**src/rtl/pma.sv**
```systemverilog
// pma: transmit-side PMA serializer.
// Loads a parallel word and shifts it out LSB-first, one bit per clock, on a differential pair.
`default_nettype none

module pma #(
  parameter int DATA_WIDTH = 10
) (
  input  logic                  Bit_Rate_Clk,
  input  logic                  Rst_n,
  input  logic [DATA_WIDTH-1:0] Data_in,
  input  logic                  MAC_Data_En,
  output logic                  TX_Out_P,
  output logic                  TX_Out_N
);

  localparam int              CW   = $clog2(DATA_WIDTH);
  localparam logic [CW-1:0]   LAST = CW'(DATA_WIDTH - 1);

  localparam logic [1:0] IDLE     = 2'b00;
  localparam logic [1:0] TRANSMIT = 2'b01;

  logic [1:0]            state_q, state_d;
  logic [CW-1:0]         cnt_q, cnt_d;
  logic [DATA_WIDTH-1:0] word_q, word_d;

  always_comb begin
    state_d = state_q;
    cnt_d   = cnt_q;
    word_d  = word_q;
    case (state_q)
      IDLE: begin
        if (MAC_Data_En) begin
          word_d  = Data_in;
          cnt_d   = '0;
          state_d = TRANSMIT;
        end
      end
      TRANSMIT: begin
        // Any count at or past the last bit ends the word, so a corrupted
        // counter can never run beyond the word.
        if (cnt_q < LAST) begin
          cnt_d = cnt_q + CW'(1);
        end else if (MAC_Data_En) begin
          word_d = Data_in;
          cnt_d  = '0;
        end else begin
          state_d = IDLE;
          cnt_d   = '0;
        end
      end
      default: begin
        state_d = IDLE;
        cnt_d   = '0;
      end
    endcase
  end

  always_ff @(posedge Bit_Rate_Clk) begin
    if (!Rst_n) begin
      state_q <= IDLE;
      cnt_q   <= '0;
      word_q  <= '0;
    end else begin
      state_q <= state_d;
      cnt_q   <= cnt_d;
      word_q  <= word_d;
    end
  end

  assign TX_Out_P = (state_q == TRANSMIT) ? word_q[cnt_q] : 1'b0;
  assign TX_Out_N = ~TX_Out_P;

endmodule

`default_nettype wire

```
**config.mk**
```make
export PLATFORM = ihp-sg13g2
export DESIGN_NAME = pma
export DESIGN_NICKNAME = d
export VERILOG_FILES = /design/src/rtl/pma.sv
export SDC_FILE = /design/constraint.sdc
export NUM_CORES = 1
export LEC_CHECK = 0
export ABC_CLOCK_PERIOD_IN_PS = 3500
export BUFFER_PORTS_ARGS = -buffer_cell sg13g2_buf_4
export CAP_MARGIN = 0
export CORE_AREA = 18 18 81 84
export DETAILED_ROUTE_END_ITERATION = 12
export DIE_AREA = 0 0 99 102
export SYNTH_ARGS = -nofsm -noshare
export SYNTH_HDL_FRONTEND = slang
export SYNTH_SLANG_ARGS = --single-unit
```
**constraint.sdc**
```tcl
create_clock -name Bit_Rate_Clk -period 3.5 [get_ports Bit_Rate_Clk]
set_clock_uncertainty 0.2 [all_clocks]
set_input_delay 0.525 -clock Bit_Rate_Clk [delete_from_list [all_inputs] [get_ports Bit_Rate_Clk]]
set_output_delay 0.525 -clock Bit_Rate_Clk [all_outputs]
set_load 0.005 [all_outputs]
```
Word-level counts from Yosys, hierarchy flattened
Index checks and enable logic that the tools add are counted.

cells by class
  order comparisons = 2
  reductions and logical operators = 4
  bitwise operators = 1
  add/sub/neg operators = 1
  equality and inequality tests = 4
  multiplexer cells = 13

operator list
  operator             number
  $mux 10              2
  $pmux 10 s2          1
  $mux 4               2
  $pmux 4 s2           1
  $mux 2               3
  $ne 2x2->1 const B   3
  $lt 4x5->1 const B   1
  $add 4x1->4 const B  1
  $bmux 1 s4           1
  $lt 4x4->1 const B   1
  $pmux 2 s2           1
  $reduce_and 3->1     1
  $eq 2x1->1 const B   1
  $logic_not 2->1      1
  $mux 1               2
  $reduce_and 2->1     1
  $reduce_bool 2->1    1
  $not 1->1            1

storage, ports and cells
  bits in registers = 16
  output and inout bits = 2
  word-level logic and storage cells = 28

Logic depth before layout (Yosys ltp)
Gate-level depths: netlist of run 1.

  word-level depth = 4
  mapped depth = 6
  depth with buffers taken out = 4

Least setup slack after synthesis of run 1
No wires, ideal clock.

  kind = reg-to-output
  start = register cnt_q[0]
  end = output port TX_Out_P
  path slack = 2,046 ps
  arrival time = 729 ps
  cell stages (with the launch flop) = 6
  buffers on the path = 1
  path through = dfrbpq_1 -> buf_16 -> mux4_1 -> nand2_1 -> nand3_1 -> and3_1

on the way
  cells in the longest elaborated chain, start to end = 3

ends and longest elaborated chain
  what                          RTL line  RTL
  start, declared               23        logic [CW-1:0] cnt_q, cnt_d;
  start signal, assigned        65        cnt_q <= cnt_d;
  $bmux 1 s4                    70        assign TX_Out_P = (state_q == TRANSMIT) ? word_q[cnt_q] : 1'b0;
  $mux 1 (implied by the code)  70
  $mux 1                        70
  end, declared                 12        output logic TX_Out_P,

Every way passes these cells. The select of a mux whose other input is x is not followed.

Worst setup path in the final report of run 1
Ends and elaborated chain as after synthesis.

==> flow_summary.ini, run 1 <==
[layout]
syn_to_final_growth_pct = 14.40
fin_nets = 135
finalInstanceArea_um2 = 1816
instances_no_fill = 121
drive_gt1_frac = 0.1736
fillers = 253
diodes = 0

[drt]
drt-initial-drc-count = 53
detail-route-antenna-nets = 0
drc = 0
routed_wl_um = 2567
vias = 670
routed_via_density = 5.537
first_pass_iters = 3
wl_per_cell_um = 21.21

[floorplanning]
io_pins = 15
die_w_um = 99
coreArea_um2 = 4010
row_count = 17
dieArea_um2 = 10100
die_height_um = 102
initial_utilization = 0.3959
tap_cells = 0

[sta]
post-route-period-util = 0.5612
holdWs_ns = 0.1019
drv_fanout = 0
final_max_slew_viol_count = 0
clock.fmax_ghz = 0.5091
hold_violations = 0
tns_ns = 0
slew_headroom = 0.8822
worstMarginPinSlew_ns = 0.2955
rsz0062_at_grt = no
period_minus_slack_ns = 1.964
setup_viol = 0

[cts]
cts_htree_levels = 2
clk_latency_ns = 0.19
clk_pin_slew_ns = 0.06
cts.hold.buffers_added = 0
clockBufferDepth = 2
numCtsBuffers = 5
ctsRootBufferMaster = buf_2
ctsResizeCount = 0
cts_tree = done
cts_setup_buffers = 0
cts.sinks = 15

[logic_synthesis]
yosysMostFrequentCell = dfrbpq_1
ys_seq_area_frac = 0.4629
synth.top_cells.by_count = dfrbpq_1, nand2_1, o21ai_1, nand4_1, buf_8
yosysTopAreaCell = dfrbpq_1
netlist.area_leader.share = 0.4629
netlist_instances = 87
syn_avg_cell_area_um2 = 18.25
ys_ff_latch = 15
synthFlopType = dfrbpq_1
synth_cell_types = 24
syn_area_um2 = 1588
ys_warn_count = 1
synth_top_cells_by_area = dfrbpq_1, nand4_1, buf_8

[worst_setup_path]
crit_arrival_ns = 1.24
required_ns = 2.77
critPathKind = reg2out
end_kind = output pin
path_max_fanout = 6
worst_r2r_path_depth = 6
startpoint_type = flip-flop

[global_route]
grt_pass1_vias = 727
antenna_found_initial = 0
gr-max-usage-layer = Metal2
grt_use_metal2 = 0.09967
grt_max_degree = 9
gr-total-overflow = 0
gr-usage-metal3 = 0.06875
groute.layer.metal4.usage = 0
track_usage = 0.04141
grt_pass1_wl_um = 4305

[run_status]
status = finished, final reports clean

[pwr]
p_total_uw = 348.5
ir_drop_v = 0.001139
p_leak_nw = 144.7
power_density_nw_per_um2 = 191.9

[placement]
routabilityCongestion = 0.4882
placed_cells = 115
postPlaceCellArea_um2 = 1765
dp_hpwl_um = 1995
portBuffers = 14

[flow_run]
maxCapViolCount = 0

[hold_path]
hold_class = reg2reg
hold_path_depth = 2
cell type report:
type                       instances  area, µm²  area share
clock inverter                     1      5.443    0.002997
multi-input combinational         62      655.0      0.3606
clock buffer                       5      45.36     0.02498
tie                               15      108.9     0.05994
sequential                        15      734.8      0.4046
inverter                           1      5.443    0.002997
timing repair buffer              22      261.3      0.1439
power by group:
part / internal (mW) / switching, mW
clock: 0.0291 / 0.0387
combinational: 0.0183 / 0.0175
sequential: 0.241 / 0.00352
total: 0.289 / 0.0598
kinds of logic (layout without fill, tap and decap cells):
| kind of cell | after synthesis | in the layout | share of synthesized area |
|---|---|---|---|
| compound gates | 17 | 17 | 0.1006 |
| xor+xnor | 1 | 1 | 0.009143 |
| flops | 15 | 15 | 0.4629 |
| mux | 4 | 4 | 0.07200 |
| buf+inv | 9 | 29 | 0.1200 |
| other cells | 1 | 15 | 0.004572 |
| simple gates | 40 | 40 | 0.2309 |
path summary, 6_finish.rpt:
check | from | endpoint | slack (ns)
setup / recovery | cnt_q[0] | TX_Out_P | 1.54
setup reg to reg | cnt_q[1] | word_q[6] | 1.96
hold reg to reg | word_q[5] | word_q[5] | 0.10
hold / removal | word_q[5] | word_q[5] | 0.10
worst max-delay path: stages, from the launching register on:
cell      delay, ns
dfrbpq_1       0.24
buf_1          0.20
mux4_1         0.28
nand2_1        0.04
nand3_1        0.10
and3_1         0.11
buf_4          0.07
registers in the layout (all words and copies together), names as in the netlist:
signal   flops
cnt_q        4
state_q      1
word_q      10
cells in the final DEF (no fill, tap or decap):
cell / Yosys / routed
a21o_1: 1 / 1
a21oi_1: 2 / 2
a22oi_1: 1 / 1
and2_1: 4 / 4
and3_1: 1 / 1
buf_1: 1 / 8
buf_2: 0 / 5
buf_4: 1 / 14
dfrbpq_1: 15 / 15
inv_1: 1 / 2
mux2_1: 1 / 1
mux2_2: 1 / 1
mux4_1: 2 / 2
nand2_1: 13 / 13
nand2b_1: 2 / 2
nand3_1: 3 / 3
nand4_1: 11 / 11
nor2_1: 2 / 2
nor2b_1: 3 / 3
nor3_2: 1 / 1
o21ai_1: 13 / 13
tiehi: 1 / 15
xor2_1: 1 / 1
metrics by stage:
step / utilization / setup slack [ns]
floorplan: - / 2.046
global placement: 0.4403 / 1.803
detailed placement: 0.4403 / 1.749
CTS: 0.4529 / 1.522
global route: 0.4529 / 1.410
finish: 0.4529 / 1.536
metal layers:
metal | vias up | wire length [µm]
Metal5 | - | 0
Metal2 | 293 | 1420
Metal4 | 0 | 2
Metal1 | 375 | -
Metal3 | 2 | 1144
(Power assumes the default switching activity.)
==> run 2: changes to the inputs <==
--- a/config.mk
+++ b/config.mk
@@ -5,7 +5,7 @@
 export SDC_FILE = /design/constraint.sdc
 export NUM_CORES = 1
 export LEC_CHECK = 0
-export ABC_CLOCK_PERIOD_IN_PS = 3500
+export ABC_CLOCK_PERIOD_IN_PS = 1600
 export BUFFER_PORTS_ARGS = -buffer_cell sg13g2_buf_4
 export CAP_MARGIN = 0
 export CORE_AREA = 18 18 81 84
==> constraint.sdc (replaced) <==
create_clock -name Bit_Rate_Clk -period 1.6 [get_ports Bit_Rate_Clk]
set_clock_uncertainty 0.2 [all_clocks]
set_input_delay 0.24 -clock Bit_Rate_Clk [delete_from_list [all_inputs] [get_ports Bit_Rate_Clk]]
set_output_delay 0.24 -clock Bit_Rate_Clk [all_outputs]
set_load 0.005 [all_outputs]
==> run 2 against run 1 <==
  * Clock-buffer cell count stayed put
  * Setup slack worse by 1.4 ns
  * Final cell count is 2.5% higher
  * First-iteration DRC count is 30% lower
==> flow_summary.ini, run 2 (synthesized netlist as in run 1, its figures left out) <==
[layout]
layout_commonest_cell = tiehi
diodes = 0
fin_nets = 138
syn_to_final_growth_pct = 17.26
largest_reg_flops = 10
fillers = 261
regMostFlops = word_q
layout_common_cells = tiehi, buf_4, nand2_1, o21ai_1, dfrbpq_1
largestRegisters = word_q: 10 flops, cnt_q: 4 flops, state_q: 1 flops
drive_gt1_frac = 0.1935

[pwr]
switching_share = 0.1691
switchingPower_uw = 129.4
p_seq_frac = 0.705
p_total_uw = 765.4
power.internal_uw = 635.8
clockPowerShare = 0.191
ir_drop_v = 0.003885
power_frac_comb = 0.104
power_density_nw_per_um2 = 411.1
p_leak_nw = 140.2

[drt]
detail-route-antenna-nets = 0
routed_via_density = 5.444
wl_per_cell_um = 21.82
routed-wl-metal4_um = 16
first_pass_iters = 2
drt-initial-drc-count = 37
metal3_length_um = 1079
drc = 0
wl_metal2_um = 1610
vias = 675
routed_wl_um = 2706

[floorplanning]
initial_utilization = 0.3959
io_pins = 15
die_w_um = 99
row_count = 17
coreArea_um2 = 4010
tap_cells = 0
dieArea_um2 = 10100
die_height_um = 102

[worst_setup_path]
critPathTopFamily = simple AND/OR/NAND/NOR gates
critPathKind = reg2out
cpMaxStageDelayCell = dfrbpq_2
startpoint_type = flip-flop
end_kind = output pin
crit_arrival_ns = 1.04
slowest_delay_ns = 0.23
crit_chain = buf_1, mux4_1, nand2_1, nand3_1, and3_1, buf_4
required_ns = 1.16
path_max_fanout = 6
critPathBufInv = 2

[sta]
drv_fanout = 0
clock.fmax_ghz = 0.6760
rsz0062_at_grt = no
hold_violations = 0
tns_ns = 0
setup_viol = 0
period_minus_slack_ns = 1.479
post-route-period-util = 0.9246
final_max_slew_viol_count = 0
worstMarginPinSlew_ns = 0.1788
slew_headroom = 0.9287

[cts]
cts_setup_buffers = 0
clk_pin_slew_ns = 0.05
cts_tree = done
clk_latency_ns = 0.19
numCtsBuffers = 5
clockBufferDepth = 2
cts_htree_levels = 2
cts.sinks = 15
ctsRootBufferMaster = buf_2

[global_route]
grt_max_degree = 9
grt_pass1_wl_um = 4521
gr-total-overflow = 0
antenna_found_initial = 0
track_usage = 0.04339
grt_pass1_vias = 727

[hold_path]
hold_class = in2reg

[placement]
routabilityCongestion = 0.4892
portBuffers = 14
dp_hpwl_um = 2138

[run_status]
status = finished, final reports clean

[flow_run]
maxCapViolCount = 0
-- run 2: path summary, 6_finish.rpt --
| kind | from | endpoint | slack, ns | cells past startpoint |
|---|---|---|---|---|
| worst max-delay path | cnt_q[1] | TX_Out_P | 0.12 | 6 |
| worst min-delay path | Data_in[5] | word_q[5] | 0.009 | 3 |
| worst max register to register | cnt_q[2] | word_q[1] | 0.31 | 6 |
| worst min register to register | word_q[9] | word_q[9] | 0.10 | 2 |
-- run 2: final cells by class --
| cell class | count | area (µm²) | share of cell area |
|---|---|---|---|
| flip-flops and latches | 15 | 738.5 | 0.3967 |
| inverters | 1 | 5.443 | 0.002924 |
| tie cells | 15 | 108.9 | 0.05848 |
| clock buffers | 5 | 45.36 | 0.02437 |
| clock inverters | 1 | 5.443 | 0.002924 |
| repair buffers | 25 | 303.0 | 0.1628 |
| multi-input cells | 62 | 655.0 | 0.3519 |
-- run 2: layer usage --
layer	vias up	part of all wire	GRT usage
Metal4	0	0.0059	0
Metal2	286	0.59	0.1161
Metal5	-	0	0
Metal3	5	0.40	0.06280
Metal1	384	-	-
-- run 2: per-stage QoR --
step / hold slack (ns) / worst slack (ns) / util / cells / instance area, µm²
2_1_floorplan: 0.07178 / 0.4314 / - / 101 / 1689
3_3_place_gp: 0.08838 / 0.2933 / 0.4425 / 116 / 1774
3_5_place_dp: 0.09403 / 0.2737 / 0.4425 / 116 / 1774
4_1_cts: 0.01287 / 0.04988 / 0.4552 / 122 / 1825
5_1_grt: 0.001059 / 0.02667 / 0.4643 / 124 / 1862
6_report: 0.009126 / 0.1207 / 0.4643 / 124 / 1862
-- run 2: tightest hold or removal path: cells and delay by family --
kind / cells / cell delay, ns
compound gates: 1 / 0.04
buf+inv: 1 / 0.06
simple gates: 1 / 0.04
-- run 2: what timing repair did --
item | in CTS | in global routing
endpoints found under the setup margin | 0 | 2
hold endpoints to repair | 0 | 2
hold buffers | 0 | 2
gates resized for setup | 0 | 2
-- run 2: power by group through the flow --
stage / clock (mW) / sequential, mW / combinational (mW)
after floorplan: 0 / 0.540 / 0.0677
after global placement: 0 / 0.545 / 0.0738
after detailed placement: 0 / 0.545 / 0.0759
after CTS: 0.150 / 0.539 / 0.0763
after global routing: 0.170 / 0.540 / 0.0878
final: 0.146 / 0.539 / 0.0797
==> run 3: changes to the inputs <==
==> config.mk (replaced) <==
export PLATFORM = ihp-sg13g2
export DESIGN_NAME = pma
export DESIGN_NICKNAME = d
export VERILOG_FILES = /design/src/rtl/pma.sv
export SDC_FILE = /design/constraint.sdc
export NUM_CORES = 1
export LEC_CHECK = 0
export ABC_CLOCK_PERIOD_IN_PS = 1600
export BUFFER_PORTS_ARGS = -buffer_cell sg13g2_buf_2
export CAP_MARGIN = 0
export CORE_UTILIZATION = 40
export DETAILED_ROUTE_END_ITERATION = 12
export SYNTH_ARGS = -nofsm -noshare
export SYNTH_HDL_FRONTEND = slang
export SYNTH_SLANG_ARGS = --single-unit
==> run 3 against run 2 <==
  * Final cell count fell by 1.6%
  * Sequential power is essentially flat
  * Clock-buffer cell count is the same
  * Via count increased by 1.2%
  * Die area down 4.9%
  * Final area decreased by 5.8%
  * Register-to-register slack gained 0.04 ns
  * Flip-flop and latch count did not move
  * Wire length decreased by 10%
  * Utilization barely moved
  * Clock power barely moved
  * Highest routed layer unchanged
==> flow_summary.ini, run 3 (synthesized netlist as in run 1, its figures left out) <==
[drt]
first_pass_iters = 4
routed-wl-metal4_um = 41
routed_via_density = 5.598
highest_layer = Metal4
drt-initial-drc-count = 40
detail-route-antenna-nets = 0
routed_wl_um = 2433
wl_per_cell_um = 19.94
metal3_length_um = 1083
drc = 0
wl_metal2_um = 1308
vias = 683

[layout]
largestRegisters = word_q: 10 flops, cnt_q: 4 flops, state_q: 1 flops
syn_to_final_growth_pct = 10.40
layout_commonest_cell = buf_2
utilization = 0.4644
regMostFlops = word_q
fin_nets = 136
instances_no_fill = 122
layout_common_cells = buf_2, tiehi, nand2_1, o21ai_1, dfrbpq_1
drive_gt1_frac = 0.1967
diodes = 0
largest_reg_flops = 10

[placement]
pre_cts_slack_ns = 0.3008
dp_hpwl_um = 1940
portBuffers = 14
routabilityCongestion = 0.4723
placed_cells = 116

[worst_setup_path]
required_ns = 1.16
worst_r2r_path_depth = 5
path_max_fanout = 6
crit_chain = mux4_1, nand2_1, nand3_1, and3_1, buf_2
r2r_start = cnt_q[2]
critPathKind = reg2out
cpMaxStageDelayCell = dfrbpq_2
end_kind = output pin
startpoint_type = flip-flop
slowest_delay_ns = 0.25
crit_arrival_ns = 0.99
reg2reg_slack_ns = 0.35
rr_endpoint = word_q[9]

[global_route]
grt_pass1_vias = 716
antenna_found_initial = 0
gr-total-overflow = 0
grt_pass1_wl_um = 4060
track_usage = 0.04059
grt_max_degree = 9

[floorplanning]
coreArea_um2 = 3774
die_height_um = 98
io_pins = 15
die_w_um = 98
row_count = 16
tap_cells = 0
dieArea_um2 = 9604
initial_utilization = 0.4207

[cts]
cts_htree_levels = 2
cts_setup_buffers = 0
clk_pin_slew_ns = 0.05
cts_tree = done
numCtsBuffers = 5
ctsRootBufferMaster = buf_2
clk_latency_ns = 0.18
clockBufferDepth = 2
cts.sinks = 15

[sta]
holdWs_ns = 0.02098
slew_headroom = 0.9308
setup_viol = 0
worst_slack_ns = 0.1666
drv_fanout = 0
final_max_slew_viol_count = 0
tns_ns = 0
worstMarginPinSlew_ns = 0.1734
clock.fmax_ghz = 0.6976
post-route-period-util = 0.8959
hold_violations = 0
period_minus_slack_ns = 1.433
rsz0062_at_grt = no

[pwr]
p_leak_nw = 130.6
power_density_nw_per_um2 = 430.0
ir_drop_v = 0.004415

[hold_path]
worstHoldStart = Data_in[8]
hold_path_depth = 3
hold_class = in2reg
holdPathEnd = word_q[8]

[run_status]
status = finished, final reports clean

[flow_run]
maxCapViolCount = 0
[run 3: cell count changes in the layout (fill, tap and decap cells not counted)]
cell           change
dlygate4sd3_1      -2
buf_4             -14
buf_2             +14
[run 3: area by class of cell]
| class | count | area [µm²] |
|---|---|---|
| clock buffers | 5 | 45.36 |
| inverters | 1 | 5.443 |
| repair buffers | 23 | 194.1 |
| fillers | 238 | 2021 |
| multi-input cells | 62 | 655.0 |
| flip-flops and latches | 15 | 738.5 |
| tie cells | 15 | 108.9 |
| clock inverters | 1 | 5.443 |
[run 3: critical path, delay by kind of cell (launching register included)]
kind / cells / cell delay [ns]
muxes: 1 / 0.25
and+or+nand+nor: 3 / 0.25
buffers and inverters: 1 / 0.07
DFF: 1 / 0.25
[run 3: what timing repair did]
action | in CTS | in global routing
endpoints found under the setup margin | 0 | 2
hold endpoints to repair | 0 | 0
hold buffers | 0 | 0
resized for setup | 0 | 3
[run 3: how the worst max path moves through the flow]
stage / startpoint / endpoint / slack, ns / depth (start not counted)
after floorplan: cnt_q[0] / TX_Out_P / 0.43 / 5
after global placement: cnt_q[0] / TX_Out_P / 0.32 / 5
after detailed placement: cnt_q[0] / TX_Out_P / 0.30 / 5
after CTS: cnt_q[0] / TX_Out_P / 0.09 / 5
after global routing: cnt_q[1] / TX_Out_P / 0.05 / 6
final: cnt_q[0] / TX_Out_P / 0.17 / 5
[run 3: metal layers]
layer	vias up	global-route usage
Metal5	-	0
Metal4	0	0
Metal3	11	0.06499
Metal2	296	0.1021
Metal1	376	-
[run 3: report_power, final]
part           switching [mW]  internal, mW  total (mW)
clock                  0.0825        0.0635       0.146
sequential            0.00964         0.529       0.538
combinational          0.0356        0.0336      0.0692
[run 3: through the flow]
stage / instance area, µm² / power, mW
floorplan: 1689 / 0.6077
global route: 1753 / 0.7864
detailed placement: 1696 / 0.6131
finish: 1753 / 0.7537
CTS: 1747 / 0.7598
global placement: 1696 / 0.6114
